$ cat config.mk
export PLATFORM = ihp-sg13g2
export DESIGN_NAME = btn_sw_conditioner
export DESIGN_NICKNAME = d
export VERILOG_FILES = /design/src/rtl/lab9_pkg.sv /design/src/rtl/sync_debounce_cell.sv /design/src/rtl/btn_sw_conditioner.sv
export SDC_FILE = /design/constraint.sdc
export NUM_CORES = 1
export LEC_CHECK = 0
export ABC_CLOCK_PERIOD_IN_PS = 1500
export BUFFER_PORTS_ARGS = -buffer_cell sg13g2_buf_4
export CORE_ASPECT_RATIO = 1.1
export CORE_UTILIZATION = 55
export DETAILED_ROUTE_END_ITERATION = 7
export PLACE_DENSITY_LB_ADDON = 0.12
export SLEW_MARGIN = 20
export SYNTH_ARGS = -nofsm -noshare
export SYNTH_HDL_FRONTEND = slang
export SYNTH_SLANG_ARGS = --single-unit
$ cat constraint.sdc
create_clock -name CLK -period 1.5 [get_ports CLK]
set_input_delay 0.225 -clock CLK [delete_from_list [all_inputs] [get_ports CLK]]
set_output_delay 0.225 -clock CLK [all_outputs]
set_load 0.005 [all_outputs]
$ cat src/rtl/lab9_pkg.sv
// Shared encodings and default sizing for the BTN0/SW0 input-conditioning stage.
package lab9_pkg;

  typedef enum logic [1:0] {
    IDLE         = 2'b00,
    PRESS_WAIT   = 2'b01,
    PRESSED      = 2'b11,
    RELEASE_WAIT = 2'b10
  } btn_state_e;

  localparam int DEF_DEBOUNCE_CYCLES = 500000;
  localparam int DEF_SYNC_STAGES     = 2;

endpackage

$ cat src/rtl/sync_debounce_cell.sv
// Raw-input synchronizer with an optional stable-count level filter.
// FILTER_EN=0 gives the bare synchronized signal.
module sync_debounce_cell
  import lab9_pkg::*;
#(
  parameter int SYNC_STAGES     = DEF_SYNC_STAGES,
  parameter int DEBOUNCE_CYCLES = DEF_DEBOUNCE_CYCLES,
  parameter bit FILTER_EN       = 1'b1
) (
  input  logic clk,
  input  logic rst,
  input  logic din,
  output logic dout
);

  logic [SYNC_STAGES-1:0] sync_q, sync_d;
  logic s;

  always_comb sync_d = {sync_q[SYNC_STAGES-2:0], din};
  assign s = sync_q[SYNC_STAGES-1];

  always_ff @(posedge clk or posedge rst) begin
    if (rst) sync_q <= '0;
    else     sync_q <= sync_d;
  end

  if (FILTER_EN) begin : g_filt
    localparam int CW = $clog2(DEBOUNCE_CYCLES + 1);
    logic [CW-1:0] cnt_q, cnt_d;
    logic          level_q, level_d;

    // Any cycle agreeing with the current level discards the pending count.
    always_comb begin
      cnt_d   = '0;
      level_d = level_q;
      if (s != level_q) begin
        if (cnt_q == CW'(DEBOUNCE_CYCLES)) level_d = s;
        else                               cnt_d   = cnt_q + 1'b1;
      end
    end

    always_ff @(posedge clk or posedge rst) begin
      if (rst) begin
        cnt_q   <= '0;
        level_q <= 1'b0;
      end else begin
        cnt_q   <= cnt_d;
        level_q <= level_d;
      end
    end

    assign dout = level_q;
  end else begin : g_nofilt
    assign dout = s;
  end

endmodule

$ cat src/rtl/btn_sw_conditioner.sv
// BTN0/SW0 conditioner: synchronized, debounced levels plus a one-cycle press pulse.
// Define BTN_AUTO_REPEAT_EN to add hold-to-repeat pulses on the button.
module btn_sw_conditioner
  import lab9_pkg::*;
#(
  parameter int SYNC_STAGES     = DEF_SYNC_STAGES,
  parameter int DEBOUNCE_CYCLES = DEF_DEBOUNCE_CYCLES,
  parameter int REPEAT_DELAY    = 25000000,
  parameter int REPEAT_PERIOD   = 10000000
) (
  input  logic CLK,
  input  logic RST,
  input  logic BTN_RAW,
  input  logic SW_RAW,
  output logic BTN_LEVEL,
  output logic BTN_PULSE,
  output logic SW_LEVEL
);

  localparam int CW = $clog2(DEBOUNCE_CYCLES + 1);

  if (SYNC_STAGES < 2 || SYNC_STAGES > 4 || DEBOUNCE_CYCLES < 1 ||
      REPEAT_DELAY < 1 || REPEAT_PERIOD < 1) begin : g_bad_param
    $error("btn_sw_conditioner: illegal parameter value");
  end

  logic s_btn;

  sync_debounce_cell #(
    .SYNC_STAGES(SYNC_STAGES), .DEBOUNCE_CYCLES(DEBOUNCE_CYCLES), .FILTER_EN(1'b1)
  ) u_sw (
    .clk(CLK), .rst(RST), .din(SW_RAW), .dout(SW_LEVEL)
  );

  sync_debounce_cell #(
    .SYNC_STAGES(SYNC_STAGES), .DEBOUNCE_CYCLES(DEBOUNCE_CYCLES), .FILTER_EN(1'b0)
  ) u_btn_sync (
    .clk(CLK), .rst(RST), .din(BTN_RAW), .dout(s_btn)
  );

  btn_state_e    state_q, state_d;
  logic [CW-1:0] cnt_q, cnt_d;
  logic          lvl_q, lvl_d;
  logic          pulse_q, pulse_d;

`ifdef BTN_AUTO_REPEAT_EN
  localparam int RMAX = (REPEAT_DELAY > REPEAT_PERIOD) ? REPEAT_DELAY : REPEAT_PERIOD;
  localparam int RW   = $clog2(RMAX + 1);
  logic [RW-1:0] rpt_cnt_q, rpt_cnt_d, rpt_tgt;
  logic          rpt_first_q, rpt_first_d;
`endif

  always_comb begin
    state_d = state_q;
    cnt_d   = cnt_q;
    lvl_d   = lvl_q;
    pulse_d = 1'b0;
`ifdef BTN_AUTO_REPEAT_EN
    // Repeat timer only survives consecutive held cycles in PRESSED.
    rpt_cnt_d   = '0;
    rpt_first_d = 1'b1;
    rpt_tgt     = rpt_first_q ? RW'(REPEAT_DELAY - 1) : RW'(REPEAT_PERIOD - 1);
`endif
    case (state_q)
      IDLE: if (s_btn) begin
        state_d = PRESS_WAIT;
        cnt_d   = CW'(1);
      end
      PRESS_WAIT: begin
        if (!s_btn) state_d = IDLE;
        else if (cnt_q == CW'(DEBOUNCE_CYCLES)) begin
          state_d = PRESSED;
          lvl_d   = 1'b1;
          pulse_d = 1'b1;
        end else cnt_d = cnt_q + 1'b1;
      end
      PRESSED: begin
        if (!s_btn) begin
          state_d = RELEASE_WAIT;
          cnt_d   = CW'(1);
        end
`ifdef BTN_AUTO_REPEAT_EN
        else if (rpt_cnt_q == rpt_tgt) begin
          pulse_d     = 1'b1;
          rpt_first_d = 1'b0;
        end else begin
          rpt_cnt_d   = rpt_cnt_q + 1'b1;
          rpt_first_d = rpt_first_q;
        end
`endif
      end
      RELEASE_WAIT: begin
        if (s_btn) state_d = PRESSED;
        else if (cnt_q == CW'(DEBOUNCE_CYCLES)) begin
          state_d = IDLE;
          lvl_d   = 1'b0;
        end else cnt_d = cnt_q + 1'b1;
      end
      default: state_d = IDLE;
    endcase
  end

  always_ff @(posedge CLK or posedge RST) begin
    if (RST) begin
      state_q <= IDLE;
      cnt_q   <= '0;
      lvl_q   <= 1'b0;
      pulse_q <= 1'b0;
`ifdef BTN_AUTO_REPEAT_EN
      rpt_cnt_q   <= '0;
      rpt_first_q <= 1'b1;
`endif
    end else begin
      state_q <= state_d;
      cnt_q   <= cnt_d;
      lvl_q   <= lvl_d;
      pulse_q <= pulse_d;
`ifdef BTN_AUTO_REPEAT_EN
      rpt_cnt_q   <= rpt_cnt_d;
      rpt_first_q <= rpt_first_d;
`endif
    end
  end

  assign BTN_LEVEL = lvl_q;
  assign BTN_PULSE = pulse_q;

endmodule

* Word level (Yosys, flattened, before mapping) *
Index checks and enable logic that the tools add are counted.

cells by class
  add/subtract/negate cells = 2
  eq/ne operators = 14
  muxes and demuxes = 23
  reductions and logical operators = 6

operators with widths
  kind                                                                    count
  19-bit 2-to-1 mux                                                       7
  19-bit case mux with 4 select lines                                     1
  19-bit by 1-bit adder with 19-bit output (second input constant)        2
  19-bit equality test (second input constant)                            2
  2-bit 2-to-1 mux                                                        6
  2-bit != test (second input constant)                                   4
  2-bit case mux with 4 select lines                                      1
  4-bit AND reduction                                                     2
  1-bit 2-to-1 mux                                                        7
  5-bit AND reduction                                                     1
  2-bit equality test (second input constant)                             2
  2-bit by 1-bit != test with 1-bit output (second input constant)        2
  3-bit by 2-bit != test with 1-bit output (second input constant)        1
  3-bit != test (second input constant)                                   1
  2-bit by 1-bit equality test with 1-bit output (second input constant)  1
  2-bit zero test                                                         1
  1-bit case mux with 2 select lines                                      1
  2-bit AND reduction                                                     1
  2-bit nonzero test                                                      1
  1-bit != test                                                           1

storage, ports and cells
  flip-flop bits (word level) = 47
  input bits = 4
  output and inout bits = 3
  logic and storage cells = 53

* Logic depth before layout (Yosys ltp) *
Gate-level depths: netlist (run 1).

  word-level depth = 4
  gate-level depth with buffers = 6
  mapped depth without buffers = 4

* Hierarchy *
Synthesis (run 1) repeated with hierarchy kept, for this count alone.

unflattened totals
  cell total of the unflattened synthesis = 278
  area, all modules = 4,692.0 sq um

modules (own cells, without submodules)
  module                            instances  cells each  area an instance (sq um)  seq. area each (sq um)
  btn_sw_conditioner                1          167         2,623.6                   1,126.7
  sync_debounce_cell at u_sw        1          108         1,963.2                   1,077.8
  sync_debounce_cell at u_btn_sync  1          3           105.2                     98.0

* Least setup slack after synthesis (run 1) *
OpenSTA, ideal clock, no wires.

  kind = reg2reg
  start = register cnt_q[2]
  end = register cnt_q[18]
  arrival time = 1,019 ps
  setup slack = 359 ps
  cell stages (with the launch flop) = 6
  path buffers = 1
  cells stage by stage = dfrbpq_1 -> and4_1 -> nand3_1 -> buf_4 -> nor4_2 -> mux2_1

on the way
  cells in the longest elaborated chain, start to end = 4

ends and longest elaborated chain
  what                                                                              RTL line                                            text
  from (decl)                                                                       btn_sw_conditioner.sv:42                            logic [CW-1:0] cnt_q, cnt_d;
  from (signal assigned)                                                            btn_sw_conditioner.sv:115                           cnt_q <= cnt_d;
  19-bit by 1-bit adder with 19-bit output or 19-bit equality test (tied branches)  n/a
  19-bit 2-to-1 mux (*)                                                             btn_sw_conditioner.sv:71, btn_sw_conditioner.sv:94
  19-bit 2-to-1 mux, on equally long branches                                       btn_sw_conditioner.sv:93, btn_sw_conditioner.sv:70
  19-bit case mux with 4 select lines (*)                                           btn_sw_conditioner.sv:64                            case (state_q)

Every way passes the cells marked *; elsewhere a longest branch is shown, timed or not. The select of a mux whose other input is x is not followed.
A chain may end at the register's enable or synchronous reset.

* Worst setup path after layout (run 1) *
  start = register cnt_q[3]
  end = register cnt_q[13]

Same word-level chain as after synthesis.

==> metrics.csv, run 1 <==
stage;metric;value;unit
pwr;clockPowerShare;20.5;%
clocking;cts_hold_buf;0;
detailed_routing;viasPerCell;6.65;
sta;tns;0;ps
synth;yosys_warnings;1;
cells_and_area;diodes;0;
detailed_routing;routed_wl;6.90;mm
detailed_routing;drt-metal2-wl;3.94;mm
clocking;postCtsSetupBuffers;0;
synth;synth-seq-cells;47;
clocking;cts_made_buffers;9;
sta;grt_setup_unrepaired;no;
synth;syn_area;4540;µm²
placement;io_buffers;6;
synth;synth_most_common_cell;dfrbpq_1;
sta;setup_viol;0;
synth;synth.net_count;268;
floorplan;die_area;15900;µm²
clocking;ctsRootBufferMaster;buf_4;
sta;max_freq;0.772;GHz
synth;synth_common_cells;dfrbpq_1 (47), nor2_1 (36), nand4_1 (14), o21ai_1 (14), nor4_1 (13);
synth;synthXorXnorAreaFrac;6.71;%
worst_setup_path;max_stage_delay;270;ps
worst_setup_path;arrival;1420;ps
pwr;p_comb_share;6.3;%
global_route;grt_pass1_wl;11.8;mm
floorplan;die_height;130;µm
global_route;antenna_found_initial;0;
sta;skew;4.86;ps
run_status;status;complete, no violations;
detailed_routing;via_count;1994;
floorplan;ios;7;
detailed_routing;drt.antenna.violating_nets;0;
synth;synth_simple_gate_area_share;28.1;%
synth;synthFlopType;dfrbpq_1;
global_route;grt_max_degree;9;
clocking;clock_latency;230;ps
sta;fin_crit;1300;ps
synth;netlist_instances;264;
floorplan;coreArea;7790;µm²
floorplan;dieWidth;122;µm
pwr;p_switching;0.372;mW
synth;synth_comb_area_leader;simple AND/OR/NAND/NOR gates;
worst_setup_path;crit_type;flop to flop;
floorplan;tap_cells;0;
worst_setup_path;crit_path_top_delay_cell;nand3_1;
worst_setup_path;worstPathCellList;and4_1, nand3_1, buf_2, nor3_1, mux2_1;
cells_and_area;finalInstanceArea;4910;µm²
floorplan;initial_core_util;58.3;%
worst_hold_path;hold_path.class;primary input to flop;
clocking;clk_pin_slew;50;ps
run;maxCapViolations;0;
synth;synth_area_leaders;dfrbpq_1 (51%), nor2_1 (5.8%), mux2_1 (4.4%), xor2_1 (3.8%), nand4_1 (3.4%);
synth;synth-compound-area-share;6.79;%
detailed_routing;first_pass_iters;4;
clocking;cts_resized;0;
global_route;grt.total_usage;6.54;%
sta;drv_slew;0;
pwr;p_per_area;485;nW/µm²
worst_setup_path;startpoint;cnt_q[3];
sta;maxSlewHeadroom;84.1;%
detailed_routing;drt-initial-drc-count;129;
worst_setup_path;r2r_start;cnt_q[3];
global_route;grt.overflow.total;0;
clocking;max-clock-path-buffers;2;
worst_setup_path;cp-start-kind;flop;
worst_setup_path;end_kind;flop;
clocking;clock-sinks;47;
pwr;p_leak;201;nW
worst_hold_path;min-delay-start;BTN_RAW;
placement;place_area;4770;µm²
detailed_routing;wl_metal4;117;µm
synth;synth_top_area_share;50.7;%
synth;syn-mean-instance-area;17.2;µm²
worst_setup_path;crit_fanout;7;
cells_and_area;syn2layout_area_growth;8.07;%
pwr;p_seq_share;73.2;%
sta;tightestPinTransition;399;ps
detailed_routing;drc;0;
pwr;ir_drop;3.61;mV
pwr;p_int;2.01;mW
sta;finalHoldViolCount;0;
synth;ys_seq_area_share;50.7;%
worst_setup_path;critPathRequiredTime;1620;ps
synth;synth_cell_type_count;27;
sta;drv_fanout;0;
placement;dp.final_hpwl;5.12;mm
cells_and_area;drive_gt1_share;7.33;%
sta;post-route-period-util;86.4;%
pwr;power.share.switching;15.6;%
clocking;tritoncts;done;
placement;gp_congestion;0.436;
clocking;h-tree-depth;3;
detailed_routing;metal3_length;2.84;mm
floorplan;core.rowCount;24;
synth;yosysTopAreaCell;dfrbpq_1;
detailed_routing;drt-wirelength-per-cell;23.0;µm
cells_and_area;finalNetCount;305;
synth;yosys-mux-area-fraction;4.39;%
global_route;first_global_vias;1987;
## cell type report
class / count / area [µm²]
sequential: 47 / 2300
clock inverter: 1 / 5.44
clock buffer: 9 / 131
fill: 399 / 2890
timing repair buffer: 38 / 325
multi-input combinational: 195 / 2090
inverter: 10 / 54.4
## state kept, by name, summed over array words and instances (netlist names)
register and cells:
BTN_LEVEL 1, BTN_PULSE 1, cnt_q 19, state_q 2, u_btn_sync.sync_q 2, u_sw.dout 1
u_sw.g_filt.cnt_q 19, u_sw.sync_q 2
## cells in the final DEF, fill, tap and decap left out, drive strengths merged
cell type  instances
a21oi             10
mux2              11
nor3               7
nand3             10
nand2             11
o21ai             14
a22oi              3
a221oi             4
nor2              36
or3                3
nand4             14
dfrbpq            47
buf               47
nand2b             8
and3               3
inv               11
xnor2              9
nor4              17
or4                1
nand3b             3
nor2b              3
and2               9
and4               5
xor2              12
or2                2
## worst max-delay path: cells and delay by family (launching register included)
family | cells | cell delay, ps
simple gates | 3 | 630
buf+inv | 1 | 190
flops | 1 | 190
mux | 1 | 180
## power by group through the flow
stage	combinational [mW]	clock, mW	sequential, mW
2_1_floorplan	0.0884	0	1.77
3_3_place_gp	0.145	0	1.76
3_5_place_dp	0.148	0	1.76
4_1_cts	0.149	0.508	1.74
5_1_grt	0.166	0.555	1.74
6_report	0.149	0.489	1.74
## path summary, 6_finish.rpt
path	endpoint	slack, ps	cells after the start
setup / recovery	cnt_q[13]	200	5
hold / removal	u_btn_sync.sync_q[0]	70	1
setup reg to reg	cnt_q[13]	200	5
hold reg to reg	u_btn_sync.sync_q[1]	200	0
max in group asynchronous	BTN_LEVEL	800	4
min in group asynchronous	cnt_q[6]	330	2
## per-layer routing
layer   up-vias  share of wire (%)  GRT usage [%]
Metal4        0                1.7              0
Metal1     1051                  -              -
Metal3       29                 41           9.86
Metal2      914                 57           16.9
Metal5        -                  0              0
## metrics by stage
stage                     hold WS (ps)  power, mW  std cells  setup slack (ps)  utilization [%]
after detailed placement           186       1.91        290               217             61.2
final                             74.3       2.38        300               204             63.0
after global routing              38.2       2.46        300              58.7             63.0
after global placement             186       1.91        290               238             61.2
after floorplan                    184       1.86        264               246                -
after CTS                         61.1       2.40        300               203             63.0
## cell families after synthesis
family	Yosys count
AOI/OAI and AO/OA	31
xor gates and xnor gates	21
buffers and inverters	22
DFF	47
muxes	11
and+or+nand+nor	132
No activity file was read; power rests on OpenSTA's default activity.
==> run 2: changes to the inputs <==
Settings changed: RECOVER_POWER from default to 50.
==> run 2 against run 1 <==
Net effect: sequential share of layout area is essentially flat; worst hold slack gained 120 ps; sequential cell count is the same; power is essentially flat; clock power is essentially flat; via count shrank 0.10%; critical path depth is the same; combinational power is essentially flat; die area is the same.
==> metrics.csv, run 2 (synthesis results as in run 1) <==
stage;metric;value;unit
cells_and_area;n_fill_cell;401;
pwr;p_leak;200;nW
worst_setup_path;worstPathCellList;and4_1, nand3_1, buf_2, nor3_1, mux2_1;
pwr;p_comb_share;6.2;%
detailed_routing;routed_wl;6.88;mm
floorplan;ios;7;
detailed_routing;drt-wirelength-per-cell;22.9;µm
pwr;p_per_area;485;nW/µm²
sta;tightestPinTransition;402;ps
clocking;clk_pin_slew;50;ps
detailed_routing;drc;0;
worst_setup_path;arrival;1420;ps
placement;dp.final_hpwl;5.12;mm
worst_setup_path;crit_fanout;7;
worst_setup_path;end_kind;flop;
sta;drv_fanout;0;
pwr;p_int;2.00;mW
floorplan;core.rowCount;24;
floorplan;die_height;130;µm
placement;gp_congestion;0.436;
global_route;grt.total_usage;6.54;%
worst_setup_path;cp-start-kind;flop;
worst_setup_path;crit_type;flop to flop;
cells_and_area;diodes;0;
clocking;h-tree-depth;3;
detailed_routing;drt.antenna.violating_nets;0;
sta;fin_ws;207;ps
run;maxCapViolations;0;
pwr;clockPowerShare;20.6;%
placement;place_area;4770;µm²
detailed_routing;viasPerCell;6.64;
global_route;antenna_found_initial;0;
detailed_routing;first_pass_iters;4;
cells_and_area;layout_common_cells;dfrbpq_1 (47), nor2_1 (36), buf_1 (31);
clocking;postCtsSetupBuffers;0;
pwr;p_seq_share;73.2;%
floorplan;dieWidth;122;µm
run_status;status;complete, no violations;
sta;grt_setup_unrepaired;no;
cells_and_area;syn2layout_area_growth;7.99;%
clocking;max-clock-path-buffers;2;
cells_and_area;finalNetCount;305;
sta;tns;0;ps
pwr;p_switching;0.373;mW
pwr;ir_drop;3.63;mV
sta;skew;4.54;ps
cells_and_area;seq_area;2300;µm²
worst_setup_path;crit_family;simple AND/OR/NAND/NOR gates;
sta;drv_slew;0;
sta;hold_slack;198;ps
clocking;cts_resized;0;
global_route;grt.overflow.total;0;
pwr;power.share.switching;15.7;%
sta;max_freq;0.773;GHz
cells_and_area;instances_no_fill;300;
floorplan;tap_cells;0;
floorplan;coreArea;7790;µm²
worst_setup_path;max_stage_delay;270;ps
global_route;grt_pass1_wl;11.8;mm
cells_and_area;final_common_cell;dfrbpq_1;
cells_and_area;multiInputGateArea;2090;µm²
sta;post-route-period-util;86.2;%
clocking;ctsRootBufferMaster;buf_4;
sta;fin_crit;1290;ps
detailed_routing;via_count;1992;
worst_setup_path;crit_path_top_delay_cell;nand3_1;
cells_and_area;finalInstanceArea;4900;µm²
cells_and_area;reg.largest.list;cnt_q x19, u_sw.g_filt.cnt_q x19;
detailed_routing;drt-initial-drc-count;155;
clocking;clock-sinks;47;
clocking;tritoncts;done;
sta;maxSlewHeadroom;84.0;%
floorplan;initial_core_util;58.3;%
global_route;grt_max_degree;9;
placement;post-place-ws;217;ps
worst_setup_path;cp.buffers_inverters;1;
clocking;clock_latency;230;ps
floorplan;die_area;15900;µm²
cells_and_area;drive_gt1_share;5.67;%
sta;setup_viol;0;
placement;io_buffers;6;
global_route;first_global_vias;1987;
worst_hold_path;hold_path.class;flop to flop;
clocking;cts_made_buffers;9;
worst_setup_path;critPathRequiredTime;1620;ps
sta;finalHoldViolCount;0;
clocking;cts_hold_buf;0;
placement;dp.cells;290;
[run 2: cell types whose count changed in the layout (fill, tap and decap cells not counted), sizes merged]
cell,change
dlygate4sd2,+3
buf,-3
[run 2: area by class of cell]
type | instances | share of cell area (%)
clock buffers | 9 | 2.66
clock inverters | 1 | 0.111
inverters | 10 | 1.11
multi-input cells | 195 | 42.6
flip-flops and latches | 47 | 46.9
repair buffers | 38 | 6.55
[run 2: power by group through the flow]
stage          Clock [mW]  Sequential [mW]  Combinational [mW]
3_3_place_gp            0             1.76               0.145
6_report            0.490             1.74               0.148
4_1_cts             0.508             1.74               0.149
2_1_floorplan           0             1.77              0.0884
5_1_grt             0.555             1.74               0.165
3_5_place_dp            0             1.76               0.148
[run 2: path summary, 6_finish.rpt]
kind	start	to	slack [ps]	cells after the start
setup / recovery	cnt_q[3]	cnt_q[13]	210	5
max in group asynchronous	RST	BTN_LEVEL	520	4
hold / removal	u_btn_sync.sync_q[0]	u_btn_sync.sync_q[1]	200	0
hold reg to reg	u_btn_sync.sync_q[0]	u_btn_sync.sync_q[1]	200	0
setup reg to reg	cnt_q[3]	cnt_q[13]	210	5
min in group asynchronous	RST	cnt_q[6]	460	2
[run 2: per-stage QoR]
step                      util [%]  total power [mW]
after global placement        61.2              1.91
final                         62.9              2.38
after CTS                     63.0              2.40
after floorplan                  -              1.86
after detailed placement      61.2              1.91
after global routing          62.9              2.46
[run 2: layer usage]
metal	vias to the layer above	track usage [%]	routed length (µm)
Metal1	1052	-	-
Metal5	-	0	0
Metal4	0	0	126
Metal3	31	9.86	2840
Metal2	909	16.9	3920
==> run 3: changes to the inputs <==
Settings changed: CAP_MARGIN from default to 10, MAX_ROUTING_LAYER from default to Metal4, SYNTH_HIERARCHICAL from default to 1.
==> run 3 against run 2 <==
Net effect: maximum frequency up 5.4%; sequential power about the same; count of clock-buffer cells in the layout unchanged; register-to-register slack better by 70 ps; highest routed layer unchanged; sequential share of layout area up 0.67 points; critical path type unchanged; core utilization down 4.3 points; power down 2.9%; worst hold slack worse by 1.8 ps; clock skew down 0.88 ps; setup slack better by 66 ps; design area down 1.4%.
==> metrics.csv, run 3 <==
stage;metric;value;unit
cells_and_area;finalNetCount;302;
worst_setup_path;rrSetupSlack;270;ps
sta;fin_ws;273;ps
sta;tightestPinTransition;315;ps
sta;post-route-period-util;81.8;%
placement;gp_congestion;0.535;
cells_and_area;layout_common_cells;dfrbpq_1 (47), nor2_1 (41), inv_1 (18), xnor2_1 (18);
sta;max_freq;0.815;GHz
global_route;antenna_found_initial;0;
synth;synth_area_leaders;dfrbpq_1 (49%), nor2_1 (6.3%), xnor2_1 (5.6%), mux2_1 (3.5%), nand3_1 (3.3%);
cells_and_area;diodes;0;
global_route;grt.overflow.total;0;
worst_setup_path;crit_fanout;7;
sta;setup_viol;0;
floorplan;tap_cells;0;
detailed_routing;first_pass_iters;4;
floorplan;ios;7;
worst_hold_path;min_to;u_sw/sync_q[1];
sta;fin_crit;1230;ps
detailed_routing;via_count;1936;
pwr;p_seq_share;75.2;%
worst_hold_path;min-delay-start;u_sw/sync_q[0];
worst_setup_path;crit_family;simple AND/OR/NAND/NOR gates;
worst_setup_path;r2r_start;u_sw/g_filt.cnt_q[0];
clocking;cts_resized;0;
floorplan;die_height;132;µm
worst_setup_path;r2r-end;u_sw/g_filt.cnt_q[14];
clocking;cts_made_buffers;9;
cells_and_area;drive_gt1_share;5.39;%
worst_hold_path;holdPathStages;0;
synth;synth-seq-cells;47;
detailed_routing;routed_wl;6.70;mm
sta;drv_fanout;0;
synth;synth_most_common_cell;dfrbpq_1;
synth;yosysTopAreaCell;dfrbpq_1;
clocking;clock-sinks;47;
synth;synth_cell_type_count;30;
run_status;status;complete, no violations;
sta;maxSlewHeadroom;87.5;%
sta;finalHoldViolCount;0;
detailed_routing;drt-wirelength-per-cell;22.6;µm
global_route;grt_max_degree;9;
clocking;cts_hold_buf;0;
cells_and_area;final_common_cell;dfrbpq_1;
global_route;first_global_vias;1946;
placement;io_buffers;6;
clocking;tritoncts;done;
synth;syn-mean-instance-area;16.9;µm²
synth;ys_seq_area_share;49.1;%
synth;synthFlopType;dfrbpq_1;
pwr;p_int;1.97;mW
global_route;grt_pass1_wl;11.2;mm
global_route;grt.total_usage;8.47;%
clocking;clock_latency;230;ps
synth;synth_top_area_share;49.1;%
pwr;clockPowerShare;21.2;%
floorplan;die_area;16200;µm²
run;maxCapViolations;0;
synth;synth.net_count;282;
placement;place_area;4710;µm²
sta;skew;3.66;ps
detailed_routing;drt.antenna.violating_nets;0;
clocking;ctsRootBufferMaster;buf_4;
clocking;postCtsSetupBuffers;0;
synth;yosys_warnings;5;
pwr;p_leak;231;nW
pwr;p_switching;0.342;mW
floorplan;dieWidth;123;µm
worst_setup_path;cp-start-kind;flop;
synth;syn_area;4690;µm²
detailed_routing;viasPerCell;6.52;
sta;grt_setup_unrepaired;no;
worst_setup_path;r2r_cells;4;
pwr;p_per_area;478;nW/µm²
placement;dp.final_hpwl;4.97;mm
placement;post-place-ws;288;ps
worst_setup_path;worstSetupPathDepth;4;
synth;synth_common_cells;dfrbpq_1 (47), nor2_1 (41), xnor2_1 (18);
pwr;p_comb_share;3.6;%
cells_and_area;reg.largest.list;cnt_q x19, u_sw/g_filt.cnt_q x19;
worst_setup_path;crit_type;flop to flop;
clocking;max-clock-path-buffers;2;
floorplan;initial_core_util;56.8;%
worst_setup_path;crit_path_top_delay_cell;nor4_2;
worst_setup_path;critPathRequiredTime;1620;ps
worst_setup_path;worstPathCellList;nand4_1, nor4_2, nand3_1, mux2_1;
detailed_routing;drt-initial-drc-count;144;
worst_setup_path;arrival;1340;ps
detailed_routing;drc;0;
sta;drv_slew;0;
pwr;ir_drop;3.04;mV
worst_setup_path;cp.buffers_inverters;0;
synth;netlist_instances;278;
sta;tns;0;ps
worst_setup_path;end_kind;flop;
worst_hold_path;hold_path.class;flop to flop;
floorplan;coreArea;8260;µm²
cells_and_area;syn2layout_area_growth;3.06;%
clocking;h-tree-depth;3;
clocking;clk_pin_slew;40;ps
cells_and_area;finalInstanceArea;4840;µm²
pwr;power.share.switching;14.8;%
floorplan;core.rowCount;25;
worst_setup_path;max_stage_delay;300;ps
-- run 3: changes by cell type in the layout (fill, tap and decap cells not counted), moves of 4 or more --
cell      before  now
buf_1         31   17
xnor2_1        9   18
inv_1         11   18
nand3_1       10   17
xor2_1        12    6
a21o_1         0    5
nor2_1        36   41
a221oi_1       4    0
and2_1         9    5
nand2b_1       8    4
or4_1          1    5
-- run 3: layout make-up --
class	count	area, µm²
Fill cell	443	3420
Sequential cell	47	2300
Multi-Input combinational cell	201	2110
Timing Repair Buffer	22	196
Clock buffer	9	131
Inverter	17	92.5
Clock inverter	1	5.44
-- run 3: routing by layer --
layer / vias up / track usage (%) / wire, µm
Metal5: - / - / 0
Metal4: 0 / 0 / 161
Metal3: 25 / 8.13 / 2600
Metal2: 878 / 17.4 / 3950
Metal1: 1033 / - / -
-- run 3: power groups by stage --
stage | clock network, mW | registers (mW) | logic, mW
finish | 0.490 | 1.74 | 0.0829
global route | 0.549 | 1.74 | 0.0935
CTS | 0.510 | 1.74 | 0.0850
detailed placement | 0 | 1.76 | 0.0849
global placement | 0 | 1.76 | 0.0841
floorplan | 0 | 1.75 | 0.0749
-- run 3: worst max-delay path by stage --
stage,start,end,slack (ps)
final,u_sw/g_filt.cnt_q[0],u_sw/g_filt.cnt_q[14],270
after floorplan,cnt_q[0],cnt_q[13],430
after CTS,state_q[1],cnt_q[11],260
after detailed placement,state_q[1],cnt_q[11],290
after global routing,state_q[1],cnt_q[13],160
after global placement,state_q[1],cnt_q[11],290
-- run 3: kinds of logic (layout without fill, tap and decap cells) --
logic type / Yosys count / after routing / share of synthesized area (%)
AND/OR/NAND/NOR: 140 / 140 / 28.2
flip-flops: 47 / 47 / 49.1
buffers and inverters: 30 / 49 / 5.99
AO/OA/AOI/OAI: 28 / 28 / 5.80
XOR/XNOR: 24 / 24 / 7.42
multiplexers: 9 / 9 / 3.48
-- run 3: metrics by stage --
| step | hold WS, ps | std cells | power (mW) | util [%] |
|---|---|---|---|---|
| 3_3_place_gp | 185 | 287 | 1.84 | 57.0 |
| 5_1_grt | 178 | 297 | 2.38 | 58.6 |
| 6_report | 196 | 297 | 2.31 | 58.6 |
| 4_1_cts | 66.1 | 297 | 2.33 | 58.7 |
| 3_5_place_dp | 184 | 287 | 1.84 | 57.0 |
| 2_1_floorplan | 184 | 278 | 1.83 | - |
-- run 3: worst register-to-register path, stage by stage, from the launching register on --
cell and delay [ps]:
dfrbpq_1 260, nand4_1 250, nor4_2 300, nand3_1 150
mux2_1 150
